--- src/rtl/fwd_scoreboard_pkg.sv ---
// fwd_scoreboard_pkg: shared widths, types and constants for the forwarding scoreboard
package fwd_scoreboard_pkg;
   localparam int DEF_XLEN     = 32;
   localparam int DEF_NUM_REGS = 32;
   localparam int DEF_NUM_SRC  = 2;
   localparam int DEF_NUM_FWD  = 2;
   localparam int DEF_MAX_PEND = 3;
   localparam int DEF_CNT_W    = 32;
   localparam int DEF_RW       = $clog2(DEF_NUM_REGS);
   localparam int DEF_PW       = $clog2(DEF_MAX_PEND + 1);
   typedef logic [DEF_RW-1:0] reg_num_t;
   typedef logic [DEF_PW-1:0] scb_cnt_t;
   typedef struct packed {
      logic                valid;
      reg_num_t            rd;
      logic [DEF_XLEN-1:0] data;
   } fwd_bus_t;
   localparam reg_num_t REG_ZERO = '0;
endpackage

--- src/rtl/fwd_scoreboard_if.sv ---
// fwd_scoreboard_if: issue, operand, forwarding and writeback signals of the scoreboard
interface fwd_scoreboard_if
   import fwd_scoreboard_pkg::*;
#(
   parameter int XLEN     = DEF_XLEN,
   parameter int NUM_REGS = DEF_NUM_REGS,
   parameter int NUM_SRC  = DEF_NUM_SRC,
   parameter int NUM_FWD  = DEF_NUM_FWD,
   parameter int CNT_W    = DEF_CNT_W
);
   localparam int RW = $clog2(NUM_REGS);
   logic                             flush;
   logic                             issue_valid;
   logic                             issue_has_rd;
   logic [RW-1:0]                    issue_rd;
   logic [NUM_SRC-1:0]               src_valid;
   logic [NUM_SRC-1:0][RW-1:0]       src_num;
   logic [NUM_SRC-1:0][XLEN-1:0]     src_rf_value;
   logic [NUM_FWD-1:0]               fwd_valid;
   logic [NUM_FWD-1:0][RW-1:0]       fwd_rd;
   logic [NUM_FWD-1:0][XLEN-1:0]     fwd_data;
   logic                             wb_valid;
   logic [RW-1:0]                    wb_rd;
   logic [NUM_SRC-1:0][XLEN-1:0]     src_value;
   logic                             issue_stall;
   logic                             issue_fire;
   logic [CNT_W-1:0]                 stall_cycles;
   modport master (
      output flush, issue_valid, issue_has_rd, issue_rd, src_valid, src_num, src_rf_value,
             fwd_valid, fwd_rd, fwd_data, wb_valid, wb_rd,
      input  src_value, issue_stall, issue_fire, stall_cycles
   );
   modport slave (
      input  flush, issue_valid, issue_has_rd, issue_rd, src_valid, src_num, src_rf_value,
             fwd_valid, fwd_rd, fwd_data, wb_valid, wb_rd,
      output src_value, issue_stall, issue_fire, stall_cycles
   );
endinterface

--- src/rtl/fwd_scoreboard_src_resolve.sv ---
// scb_src_resolve: one source operand's forwarding priority mux and hazard detect
module scb_src_resolve
   import fwd_scoreboard_pkg::*;
#(
   parameter int XLEN     = DEF_XLEN,
   parameter int NUM_REGS = DEF_NUM_REGS,
   parameter int NUM_FWD  = DEF_NUM_FWD,
   localparam int RW      = $clog2(NUM_REGS)
) (
   input  logic                         use_src,
   input  logic [RW-1:0]                num,
   input  logic [XLEN-1:0]              rf_value,
   input  logic                         busy,
   input  logic [NUM_FWD-1:0]           fwd_valid,
   input  logic [NUM_FWD-1:0][RW-1:0]   fwd_rd,
   input  logic [NUM_FWD-1:0][XLEN-1:0] fwd_data,
   output logic [XLEN-1:0]              value,
   output logic                         hazard
);
   logic            need;
   logic            hit;
   logic [XLEN-1:0] fwd_val;
   assign need = use_src && num != RW'(REG_ZERO) && busy;
   // Scan from the oldest bus down so the youngest matching bus wins.
   always_comb begin
      hit = 1'b0;
      fwd_val = '0;
      for (int k = NUM_FWD - 1; k >= 0; k--) begin
         if (fwd_valid[k] && fwd_rd[k] == num) begin
            hit = 1'b1;
            fwd_val = fwd_data[k];
         end
      end
   end
   assign value  = (need && hit) ? fwd_val : rf_value;
   assign hazard = need && !hit;
endmodule

--- src/rtl/fwd_scoreboard.sv ---
// fwd_scoreboard: per-register pending-write scoreboard with operand forwarding and issue stall
module fwd_scoreboard
   import fwd_scoreboard_pkg::*;
#(
   parameter int XLEN     = DEF_XLEN,
   parameter int NUM_REGS = DEF_NUM_REGS,
   parameter int NUM_SRC  = DEF_NUM_SRC,
   parameter int NUM_FWD  = DEF_NUM_FWD,
   parameter int MAX_PEND = DEF_MAX_PEND,
   parameter int CNT_W    = DEF_CNT_W
) (
   input logic             clk,
   input logic             rst_n,
   fwd_scoreboard_if.slave bus
);
   localparam int RW = $clog2(NUM_REGS);
   localparam int PW = $clog2(MAX_PEND + 1);
   localparam logic [PW-1:0] PEND_MAX = PW'(MAX_PEND);
   logic [PW-1:0]                pend     [NUM_REGS];
   logic [PW-1:0]                pend_nxt [NUM_REGS];
   logic [NUM_REGS-1:0]          inc;
   logic [NUM_REGS-1:0]          dec;
   logic [NUM_SRC-1:0]           hazard;
   logic [NUM_SRC-1:0][XLEN-1:0] value;
   logic                         full;
   logic [CNT_W-1:0]             stall_cnt;
   for (genvar s = 0; s < NUM_SRC; s++) begin : g_src
      scb_src_resolve #(
         .XLEN     (XLEN),
         .NUM_REGS (NUM_REGS),
         .NUM_FWD  (NUM_FWD)
      ) u_resolve (
         .use_src   (bus.src_valid[s]),
         .num       (bus.src_num[s]),
         .rf_value  (bus.src_rf_value[s]),
         .busy      (pend[bus.src_num[s]] != '0),
         .fwd_valid (bus.fwd_valid),
         .fwd_rd    (bus.fwd_rd),
         .fwd_data  (bus.fwd_data),
         .value     (value[s]),
         .hazard    (hazard[s])
      );
   end
   assign full = bus.issue_has_rd && bus.issue_rd != RW'(REG_ZERO) && pend[bus.issue_rd] == PEND_MAX;
   assign bus.src_value    = value;
   assign bus.issue_stall  = bus.issue_valid && (|hazard || full);
   assign bus.issue_fire   = bus.issue_valid && !bus.issue_stall;
   assign bus.stall_cycles = stall_cnt;
   // Register 0 never increments and so never leaves zero.
   always_comb begin
      for (int r = 0; r < NUM_REGS; r++) begin
         inc[r] = bus.issue_fire && bus.issue_has_rd && bus.issue_rd == RW'(r) && r != 0;
         dec[r] = bus.wb_valid && bus.wb_rd == RW'(r) && pend[r] != '0;
         pend_nxt[r] = (inc[r] && !dec[r]) ? pend[r] + 1'b1 :
                       (dec[r] && !inc[r]) ? pend[r] - 1'b1 : pend[r];
      end
   end
   always_ff @(posedge clk or negedge rst_n) begin
      if (!rst_n) begin
         for (int r = 0; r < NUM_REGS; r++) pend[r] <= '0;
         stall_cnt <= '0;
      end else begin
         for (int r = 0; r < NUM_REGS; r++) pend[r] <= bus.flush ? '0 : pend_nxt[r];
         if (bus.issue_valid && bus.issue_stall && !(&stall_cnt)) stall_cnt <= stall_cnt + 1'b1;
      end
   end
endmodule

--- src/flat_wrapper.sv ---
// flat-port wrapper written by rule: the top's interface ports become plain ports
module fwd_scoreboard_flat import fwd_scoreboard_pkg::*;
#(
   parameter int XLEN     = DEF_XLEN,
   parameter int NUM_REGS = DEF_NUM_REGS,
   parameter int NUM_SRC  = DEF_NUM_SRC,
   parameter int NUM_FWD  = DEF_NUM_FWD,
   parameter int MAX_PEND = DEF_MAX_PEND,
   parameter int CNT_W    = DEF_CNT_W
)
  (clk, rst_n, bus_flush, bus_issue_valid, bus_issue_has_rd, bus_issue_rd, bus_src_valid, bus_src_num, bus_src_rf_value, bus_fwd_valid, bus_fwd_rd, bus_fwd_data, bus_wb_valid, bus_wb_rd, bus_src_value, bus_issue_stall, bus_issue_fire, bus_stall_cycles);
  fwd_scoreboard_if #(.XLEN(XLEN), .NUM_REGS(NUM_REGS), .NUM_SRC(NUM_SRC), .NUM_FWD(NUM_FWD), .CNT_W(CNT_W)) bus_i ();
  input logic clk;
  input logic rst_n;
  input wire logic [$bits(bus_i.flush)-1:0] bus_flush;
  input wire logic [$bits(bus_i.issue_valid)-1:0] bus_issue_valid;
  input wire logic [$bits(bus_i.issue_has_rd)-1:0] bus_issue_has_rd;
  input wire logic [$bits(bus_i.issue_rd)-1:0] bus_issue_rd;
  input wire logic [$bits(bus_i.src_valid)-1:0] bus_src_valid;
  input wire logic [$bits(bus_i.src_num)-1:0] bus_src_num;
  input wire logic [$bits(bus_i.src_rf_value)-1:0] bus_src_rf_value;
  input wire logic [$bits(bus_i.fwd_valid)-1:0] bus_fwd_valid;
  input wire logic [$bits(bus_i.fwd_rd)-1:0] bus_fwd_rd;
  input wire logic [$bits(bus_i.fwd_data)-1:0] bus_fwd_data;
  input wire logic [$bits(bus_i.wb_valid)-1:0] bus_wb_valid;
  input wire logic [$bits(bus_i.wb_rd)-1:0] bus_wb_rd;
  output wire logic [$bits(bus_i.src_value)-1:0] bus_src_value;
  output wire logic [$bits(bus_i.issue_stall)-1:0] bus_issue_stall;
  output wire logic [$bits(bus_i.issue_fire)-1:0] bus_issue_fire;
  output wire logic [$bits(bus_i.stall_cycles)-1:0] bus_stall_cycles;
  assign bus_i.flush = bus_flush;
  assign bus_i.issue_valid = bus_issue_valid;
  assign bus_i.issue_has_rd = bus_issue_has_rd;
  assign bus_i.issue_rd = bus_issue_rd;
  assign bus_i.src_valid = bus_src_valid;
  assign bus_i.src_num = bus_src_num;
  assign bus_i.src_rf_value = bus_src_rf_value;
  assign bus_i.fwd_valid = bus_fwd_valid;
  assign bus_i.fwd_rd = bus_fwd_rd;
  assign bus_i.fwd_data = bus_fwd_data;
  assign bus_i.wb_valid = bus_wb_valid;
  assign bus_i.wb_rd = bus_wb_rd;
  assign bus_src_value = bus_i.src_value;
  assign bus_issue_stall = bus_i.issue_stall;
  assign bus_issue_fire = bus_i.issue_fire;
  assign bus_stall_cycles = bus_i.stall_cycles;
  fwd_scoreboard #(.XLEN(XLEN), .NUM_REGS(NUM_REGS), .NUM_SRC(NUM_SRC), .NUM_FWD(NUM_FWD), .MAX_PEND(MAX_PEND), .CNT_W(CNT_W)) u_core (.clk(clk), .rst_n(rst_n), .bus(bus_i));
endmodule
--- config.mk ---
export PLATFORM = asap7
export DESIGN_NAME = fwd_scoreboard_flat
export DESIGN_NICKNAME = d
export VERILOG_FILES = /design/src/rtl/fwd_scoreboard_pkg.sv /design/src/rtl/fwd_scoreboard_if.sv /design/src/rtl/fwd_scoreboard_src_resolve.sv /design/src/rtl/fwd_scoreboard.sv /design/src/flat_wrapper.sv
export SDC_FILE = /design/constraint.sdc
export NUM_CORES = 1
export LEC_CHECK = 0
export BUFFER_PORTS_ARGS = -buffer_cell BUFx2_ASAP7_75t_R
export CORE_MARGIN = 1.5
export CORE_UTILIZATION = 50
export CORNER = TC
export CTS_BUF_LIST = BUFx4_ASAP7_75t_R BUFx8_ASAP7_75t_R BUFx16f_ASAP7_75t_R
export CTS_CLUSTER_SIZE = 12
export DETAILED_ROUTE_END_ITERATION = 16
export GPL_ROUTABILITY_DRIVEN = 0
export PLACE_DENSITY = 0.76
export SYNTH_ARGS = -nofsm -noshare
export SYNTH_HDL_FRONTEND = slang
export SYNTH_SLANG_ARGS = --single-unit
--- constraint.sdc ---
# times in ps, capacitances in fF
create_clock -name clk -period 540 [get_ports clk]
set_clock_uncertainty 15 [all_clocks]
set_input_delay 108 -clock clk [delete_from_list [all_inputs] [get_ports clk]]
set_output_delay 108 -clock clk [all_outputs]
set_load 2 [all_outputs]
**Word level (Yosys, flattened, before mapping)**

Cells that the tools add are included.

- Muxes and demuxes: 114
- Equality and inequality tests: 67
- Reduce and logical (&&, ||, !) cells: 315
- $lt $le $gt $ge: 3
- Bitwise gates (word level): 3
- Add/sub/neg operators: 64

Operators with widths:

| kind | number |
|---|---|
| two-way mux 2 bit | 101 |
| two-way mux 32 bit | 6 |
| logical AND 1 bit | 176 |
| == test 5 bit, second input constant | 32 |
| nonzero test 3 bit | 31 |
| == test 5 x 4 -> 1 bit, second input constant | 16 |
| nonzero test 2 bit | 35 |
| logical NOT 1 bit | 66 |
| subtractor 2 x 1 -> 2 bit, second input constant | 32 |
| adder 2 x 1 -> 2 bit, second input constant | 31 |
| == test 5 x 3 -> 1 bit, second input constant | 8 |
| adder 32 x 1 -> 32 bit, second input constant | 1 |
| AND reduction 32 bit | 1 |
| binary-select mux 2 bit (select 5 bit) | 3 |
| == test 5 x 2 -> 1 bit, second input constant | 4 |
| == test 5 bit | 4 |
| >= comparator 6 bit, second input constant | 3 |
| inverter 5 -> 6 bit | 3 |
| nonzero test 5 bit | 3 |
| == test 5 x 1 -> 1 bit, second input constant | 2 |
| logical NOT 5 bit | 1 |
| two-way mux 1 bit | 4 |
| == test 2 bit, second input constant | 1 |
| OR reduction 2 bit | 1 |
| logical OR 1 bit | 1 |

- Bits of input ports: 168
- Output and inout port bits: 98
- Logic and storage cells: 599
- Register bits after elaboration: 96

**Longest topological paths before layout**

Gate-level depths: netlist of the first run.

- Word-level depth: 19
- Gate-level depth with buffers: 13
- Mapped depth without buffers: 9

**By module**

A second synthesis of the first run with hierarchy kept.

- Cells, all modules: 1051
- Area, all modules: 138.860 µm²

By module, submodules not included:

| module | instances | area each (µm²) | cells an instance |
|---|---|---|---|
| fwd_scoreboard | 1 | 111.100 | 857 |
| scb_src_resolve | 2 | 13.880 | 97 |

**Least setup slack after synthesis of the first run**

Ideal clock, no wire load.

- Path type: input -> output
- Start: in bus_src_num[6]
- End: out bus_src_value[33]
- Path slack: -2.2 ps
- Required time: 417.0 ps
- Data arrival time: 419.2 ps
- Cell stages on the path: 10
- Path buffers: 2
- Cell sequence: BUFx2 > NOR2x1 > AO33x2 > OR4x1 > AND4x1 > OR3x1 > AOI221x1 > NAND2x1 > BUFx2 > AO21x1

- Longest elaborated chain between the ends: 8
- Elaborated cells between the ends (all ways): 18

RTL lines:

| element | RTL line | source |
|---|---|---|
| from (decl) | flat_wrapper.sv:20 | `input wire logic [$bits(bus_i.src_num)-1:0] bus_src_num;` |
| inverter 5 -> 6 bit (not written as such) | fwd_scoreboard.sv:36 | `.busy (pend[bus.src_num[s]] != '0),` |
| binary-select mux 2 bit (select 5 bit) | fwd_scoreboard.sv:36 |  |
| two-way mux 2 bit (not written as such) (2 in a row) | fwd_scoreboard.sv:36 |  |
| nonzero test 2 bit | fwd_scoreboard.sv:36 |  |
| logical AND 1 bit | fwd_scoreboard_src_resolve.sv:23 | `assign need = use_src && num != RW'(REG_ZERO) && busy;` |
| logical AND 1 bit | fwd_scoreboard_src_resolve.sv:35 | `assign value = (need && hit) ? fwd_val : rf_value;` |
| two-way mux 32 bit (*) | fwd_scoreboard_src_resolve.sv:35 |  |
| to (decl) | flat_wrapper.sv:27 | `output wire logic [$bits(bus_i.src_value)-1:0] bus_src_value;` |

Every way passes the cells marked *; elsewhere a longest branch is shown, timed or not. The select of a mux whose other input is x is not followed.

**Worst setup path after layout of the first run**

- Start: in bus_src_num[5]
- End: out bus_src_value[55]

Same word-level chain as after synthesis.

==> results of run 1 <==
[cells in the mapped netlist (23+ instances only)]
cell         number
OA211x2          60
XNOR2x1          23
XNOR2x2          61
OA21x2           26
BUFx2            77
NAND2x1          69
DFFASRHQNx1      96
AOI211x1         23
OR3x1            43
OR2x2            23
AO21x1          163
AND2x2          127
OR4x1            43
INVx1           101
AND3x1          121
[flip-flops by register name, summed over array words and instances, names as in the netlist]
name,cells
u_core.bus.stall_cycles,32
u_core.pend,64
[through the flow]
| stage | hold WS, ps | setup WS, ps | total power, W | std cells | utilization [%] |
|---|---|---|---|---|---|
| CTS | 44.38 | -4.509 | 0.0005034 | 1733 | 63.34 |
| global route | 41.01 | -22.00 | 0.0005255 | 1744 | 64.09 |
| detailed placement | 46.81 | -18.44 | 0.0003838 | 1656 | 60.37 |
| global placement | 47.64 | -17.55 | 0.0003816 | 1656 | 60.37 |
| finish | 38.61 | -11.95 | 0.0005070 | 1744 | 64.09 |
| floorplan | 44.05 | -0.5596 | 0.0003041 | 1290 | - |
[final cells by class]
class                      instances  area, um^2
sequential                        96       36.39
tap                              124       3.616
multi-input combinational        915       96.61
fill                            1578       101.6
clock buffer                      10       1.021
timing repair buffer             396       34.34
clock inverter                     6      0.7290
tie                               96       4.199
inverter                         101       4.432
[timing repair]
item / in CTS / in global routing
setup endpoints to repair: 66 / 66
pin swaps: 9 / 41
setup buffers: 54 / 6
resized for setup: 50 / 54
cloned: 7 / 5
endpoints found under the hold margin: 0 / 0
[placed cells by master, fill, tap and decap left out, drive strengths merged, types with 44 or more instances in the layout]
| cell type | netlist | layout |
|---|---|---|
| AO21 | 163 | 163 |
| AND3 | 121 | 121 |
| INV | 101 | 106 |
| XNOR2 | 84 | 84 |
| OA211 | 60 | 60 |
| NAND2 | 69 | 69 |
| AND2 | 127 | 127 |
| BUF | 82 | 406 |
| OR4 | 44 | 44 |
| OR3 | 49 | 49 |
| DFFASRHQN | 96 | 96 |
| TIEHI | 1 | 96 |
[power by group]
group,internal (W),switching [W],total (W)
Combinational,0.000110,0.000120,0.000230
Clock,0.0000391,0.0000768,0.000116
Sequential,0.000150,0.0000111,0.000161
Total,0.000299,0.000208,0.000507
[logic make-up after synthesis]
group           share of synthesized area [%]
buf+inv                                 7.533
simple gates                            32.31
xor+xnor                                10.62
compound gates                          24.16
flops                                   25.34
other cells                           0.03046
[layer usage]
metal	vias to the layer above	track usage [%]	routed length [um]
M7	-	0	0
M6	0	0	0
M5	0	2.439	108
M4	133	3.974	737
M3	1287	25.99	2100
M2	7159	30.73	1488
M1	4911	-	-
[how the worst min path moves through the flow]
| stage | endpoint | slack (ps) | cells past startpoint |
|---|---|---|---|
| 5_1_grt | u_core.pend[4]$_DFFE_PN0P_ | 41 | 1 |
| 3_5_place_dp | u_core.bus.stall_cycles[23]$_DFFE_PN0P_ | 47 | 1 |
| 3_3_place_gp | u_core.bus.stall_cycles[23]$_DFFE_PN0P_ | 48 | 1 |
| 2_1_floorplan | u_core.bus.stall_cycles[23]$_DFFE_PN0P_ | 44 | 1 |
| 4_1_cts | u_core.pend[4]$_DFFE_PN0P_ | 44 | 1 |
| 6_report | u_core.pend[4]$_DFFE_PN0P_ | 39 | 1 |
[worst max-delay path, delay by kind of cell]
kind                   cells  cell delay [ps]
buffers and inverters      4               94
AOI/OAI and AO/OA          3               77
and+or+nand+nor            5              145
==> impl_results.md, run 1 <==
- Status: finished with violations
- Failing checks: setup timing
- Core ar.: 282.9 um^2
- CTS tree: done
- Reg2Reg Depth: 10
- Clock Latency Late Sink: 70 ps
- CP endpoint kind: output pin
- CP startpoint kind: primary input
- Tcrit/Tclk final: 102.2%
- Synthesis Warnings: 1
- Layout cell share with drive strength beyond 1: 45.68%
- Post-Layout Inst Area: 181.3 um^2
- Vias: 13490
- Synth async-reset ratio: 100.0%
- CTS sink cnt: 96
- Fmax: 1812 MHz
- CP max FO: 8
- Critical Path RT: 417 ps
- Synth cell types: 40
- Largest net degree at the start of global routing: 50
- Reg clk slew, reported paths: 32 ps
- Hold_buf cts: 0
- Die area: 397.9 um^2
- Synth top area cells: DFFASRHQNx1, AO21x1, AND2x2
- Relative slew margins: 45.33%
- Pins Over Slew Limit: 0
- Total CTS buffers: 9
- Die Y: 19.95 um
- Number of diodes: 0
- Number of global-route vias before repair: 11840
- CTS Buffer Depth: 2
- Via/cell ratio: 7.735
- Mean Syn Cell Area: 0.1202 um^2
- Top FF cell, synth: DFFASRHQNx1
- Final #Nets: 1783
- Fin Setup TNS: -469.3 ps
- Synth Instances: 1195
- Global-route wire length before repair: 6532 um
- Io pins: 266
- Worst IR drop on VDD: 1.709 mV
- Leakage: 166.9 nW
- Area share of the largest cell type after synthesis: 25.34%
- Reg2Reg Setup Slack: 15 ps
- R2R Path Start: u_core.bus.stall_cycles[0]$_DFFE_PN0P_
- Worst-Margin Slew: 174.9 ps
- Hold Path Class: primary input to asynchronous set/reset pin
- Yosys reg bits: 96
- Total GRT Usage: 12.95%
- Gr ovfl total: 0
- Largest incremental delay on the critical path: 39 ps
- Final min period: 551.9 ps
- Clk root buf: BUFx4
- ANT nets after route: 0
- RSZ-0062 raised after global routing: yes
- WL per Instance: 2.542 um
- DP HPWL: 3350 um
- Placed Area: 170.8 um^2
- Initial core utilization: 50.76%
- P&R area growth vs syn: 26.26%
- Critical path arrival: 429 ps
- Crit. Startpoint: bus_src_num[5]
- R2R Path End: u_core.bus.stall_cycles[5]$_DFFE_PN0P_
- Count of final setup violators: 65
- Critical path destination: bus_src_value[55]
- Register area share after synthesis: 25.34%
- Port bufs: 265
- Total Wirelength: 4434 um
- Iter 0 DRT Violations: 345
- Die width: 19.95 um
- CP max-delay cell: OR4x1
- Htree depth: 3
- Slack of the critical path: -11.95 ps
- Row count: 62
- Critical path, cell by cell: BUFx3 -> AND2x4 -> AO33x2 -> OR4x1 -> AND4x1 -> OR3x1 -> AOI221x1 -> BUFx6f -> BUFx10 -> AND3x1 -> AO21x1 -> BUFx2
- Max Cap Viol: 0
- Setup CP Type: primary input to output pin
- TritonRoute pass-1 iters: 4
- Leading area contributor after synthesis: DFFASRHQNx1
- Final Hold Vio Count: 0
- DRC Markers: 0
- Cell area power density: 2796 nW/um^2
- Cell Area, Synth: 143.6 um^2
Power figures use the tool's default switching activity.
==> run 2, diff against run 1 <==
--- a/config.mk
+++ b/config.mk
@@ -6,14 +6,16 @@
 export NUM_CORES = 1
 export LEC_CHECK = 0
 export BUFFER_PORTS_ARGS = -buffer_cell BUFx2_ASAP7_75t_R
+export CELL_PAD_IN_SITES_DETAIL_PLACEMENT = 0
+export CELL_PAD_IN_SITES_GLOBAL_PLACEMENT = 2
 export CORE_MARGIN = 1.5
-export CORE_UTILIZATION = 50
+export CORE_UTILIZATION = 35
 export CORNER = TC
 export CTS_BUF_LIST = BUFx4_ASAP7_75t_R BUFx8_ASAP7_75t_R BUFx16f_ASAP7_75t_R
 export CTS_CLUSTER_SIZE = 12
 export DETAILED_ROUTE_END_ITERATION = 16
 export GPL_ROUTABILITY_DRIVEN = 0
-export PLACE_DENSITY = 0.76
+export PLACE_DENSITY_LB_ADDON = 0.1
 export SYNTH_ARGS = -nofsm -noshare
 export SYNTH_HDL_FRONTEND = slang
 export SYNTH_SLANG_ARGS = --single-unit
==> run 2 against run 1 <==
- the run still ends with setup timing unresolved
- sequential power about the same
- cell area is 1.2% higher
- setup slack worse by 2.3 ps
- die area grew 36%
- non-clock buffer count increased by 4
- utilization shrank 19 points
- maximum frequency is 0.42% lower
- cell count grew 1.6%
- sequential share of layout area fell by 0.24 points
- highest routed layer unchanged
==> impl_results.md, run 2 (synthesis gave the netlist of run 1 again) <==
- DP HPWL: 3676 um (+9.7%)
- Commonest non-fill, non-tap cell in the layout: BUFx2
- WL per Instance: 2.703 um (+6.3%)
- Port bufs: 265 (unchanged)
- Fmax: 1804 MHz (-0.42%)
- Crit path top cell by count: BUFx6f
- Count of final setup violators: 66 (+1.5%)
- Worst IR drop on VDD: 1.183 mV (-31%)
- RSZ-0062 raised after global routing: yes
- Clock Latency Late Sink: 73 ps (+3 ps)
- Core ar.: 403.5 um^2 (+43%)
- Largest net degree at the start of global routing: 62 (+24%)
- Cell area power density: 2898 nW/um^2 (+3.7%)
- Hold_buf cts: 0 (unchanged)
- Failing checks: setup timing
- Critical path, cell by cell: AND2x2 -> AO32x1 -> OR4x1 -> AND4x1 -> OR3x1 -> AOI221x1 -> BUFx6f -> NAND2x2 -> BUFx6f -> AO21x1 -> BUFx3
- CTS tree: done
- Reg clk slew, reported paths: 35 ps (+3 ps)
- Initial core utilization: 35.59% (-15 points)
- Global-route wire length before repair: 6973 um (+6.8%)
- Non-Filler Instances: 1772 (+1.6%)
- Final Hold Vio Count: 0 (unchanged)
- ANT nets after route: 0 (unchanged)
- Layout cell share with drive strength beyond 1: 45.81% (+0.13 points)
- Total Wirelength: 4789 um (+8.0%)
- TritonRoute pass-1 iters: 6 (+2)
- Row count: 74 (+19%)
- Largest incremental delay on the critical path: 66 ps (+28 ps)
- Most flops, register: u_core.pend
- CP startpoint kind: register
- Die area: 540.8 um^2 (+36%)
- CP max FO: 10 (+2)
- CP max-delay cell: DFFASRHQNx1
- Slack of the critical path: -14.28 ps (-2.334 ps)
- Vias: 13160 (-2.4%)
- Buf+Inv Stages, Crit Path: 3 (-1)
- CTS Buffer Depth: 2 (unchanged)
- Placed Cells: 1685 (+1.8%)
- Critical Path RT: 417 ps (about the same)
- Number of global-route vias before repair: 11880 (+0.37%)
- Final #Nets: 1787 (+0.22%)
- Io pins: 266 (unchanged)
- Die width: 23.26 um (+17%)
- Total GRT Usage: 10.34% (-2.6 points)
- Most frequent cells in the layout: BUFx2, AO21x1, BUFx3, AND2x2, AND3x1
- Number of diodes: 0 (unchanged)
- Clk root buf: BUFx4
- Leakage: 168.9 nW (+1.2%)
- Htree depth: 3 (unchanged)
- Worst-Margin Slew: 218.9 ps (+43.93 ps)
- P&R area growth vs syn: 27.78%
- Relative slew margins: 31.60% (-14 points)
- Total CTS buffers: 9 (unchanged)
- Final min period: 554.3 ps (+2.333 ps)
- Total power: 0.0005318 W (+4.9%)
- Status: finished with violations
- Die Y: 23.26 um (+17%)
- CP endpoint kind: output pin
- DRC Markers: 0 (unchanged)
- Critical path arrival: 431 ps (+2 ps)
- Max reg flops: 64 (unchanged)
- Gr ovfl total: 0 (unchanged)
- Max Cap Viol: 0 (unchanged)
- CTS sink cnt: 96 (unchanged)
- Iter 0 DRT Violations: 339 (-1.7%)
- Setup CP Type: register to output pin
- Via/cell ratio: 7.428 (-4.0%)
- Pins Over Slew Limit: 0 (unchanged)
- Tcrit/Tclk final: 102.6% (+0.43 points)
- Hold Path Class: primary input to asynchronous set/reset pin
- Family with the most delay on the worst path: simple AND/OR/NAND/NOR gates
[run 2: changes by cell type in the layout (fill, tap and decap cells not counted), moves of 2 or more]
cell,change
BUFx3,+7
BUFx12f,+4
BUFx4f,-3
BUFx6f,-2
CKINVDCx8,+2
INVx2,-2
[run 2: repair_timing]
action                                 CTS  global route
setup endpoints to repair               66            66
cloned                                   9             1
gates resized for setup                 86            17
endpoints found under the hold margin    0             0
setup buffers                           56             5
pin swaps                               18            37
[run 2: worst paths after layout]
kind	from	endpoint	slack (ps)	cells past startpoint
max	u_core.pend[23]$_DFFE_PN0P_	bus_src_value[48]	-14	11
min	rst_n	u_core.bus.stall_cycles[26]$_DFFE_PN0P_	41	1
max reg2reg	u_core.bus.stall_cycles[0]$_DFFE_PN0P_	u_core.bus.stall_cycles[5]$_DFFE_PN0P_	21	10
min reg2reg	u_core.bus.stall_cycles[23]$_DFFE_PN0P_	u_core.bus.stall_cycles[23]$_DFFE_PN0P_	46	1
max in group asynchronous	rst_n	u_core.pend[59]$_DFFE_PN0P_	346	2
min in group clk	u_core.bus.stall_cycles[23]$_DFFE_PN0P_	u_core.bus.stall_cycles[23]$_DFFE_PN0P_	46	1
[run 2: report_power, final]
| group | internal, W | leakage, nW | switching (W) | total, W |
|---|---|---|---|---|
| Sequential | 0.000149 | 14.3 | 0.0000104 | 0.000160 |
| Combinational | 0.000115 | 152 | 0.000121 | 0.000235 |
| Clock | 0.0000421 | 2.40 | 0.0000943 | 0.000136 |
| Total | 0.000306 | 169 | 0.000225 | 0.000532 |
[run 2: final cells by class]
class                           count  area, um^2
Fill cell                        2288       220.0
Multi-Input combinational cell    915       96.69
Sequential cell                    96       36.39
Timing Repair Buffer              400       35.08
Inverter                          101       4.432
Tap cell                          148       4.316
Tie cell                           96       4.199
Clock inverter                      7       1.473
Clock buffer                        9      0.9185
[run 2: layer usage]
layer	GRT usage (%)	vias to the layer above	wire [um]
M7	0	-	0
M4	3.084	128	467
M5	2.382	0	138
M1	-	4918	-
M2	24.06	7389	1911
M6	0	0	0
M3	20.78	727	2271
[run 2: through the flow]
stage          util (%)  setup TNS, ps  instance area (um^2)  worst slack, ps  hold slack [ps]
2_1_floorplan         -         -16.79                 147.8          -0.5596            44.05
3_5_place_dp      42.61         -525.9                 172.0           -13.48            48.83
5_1_grt           45.48          -1529                 183.5           -31.28            42.50
3_3_place_gp      42.61         -400.2                 172.0           -12.68            47.56
6_report          45.48         -529.0                 183.5           -14.28            40.96
4_1_cts           45.22         -567.7                 182.5           -15.93            46.11
[run 2: worst reg2reg max path, stage by stage (launching register included)]
cell	delay (ps)
DFFASRHQNx1	68
OR3x2	48
OR4x2	63
OR4x1	56
OR4x1	62
OR3x1	49
NOR3x2	20
AO211x2	40
BUFx6f	30
OR4x1	29
XNOR2x1	22
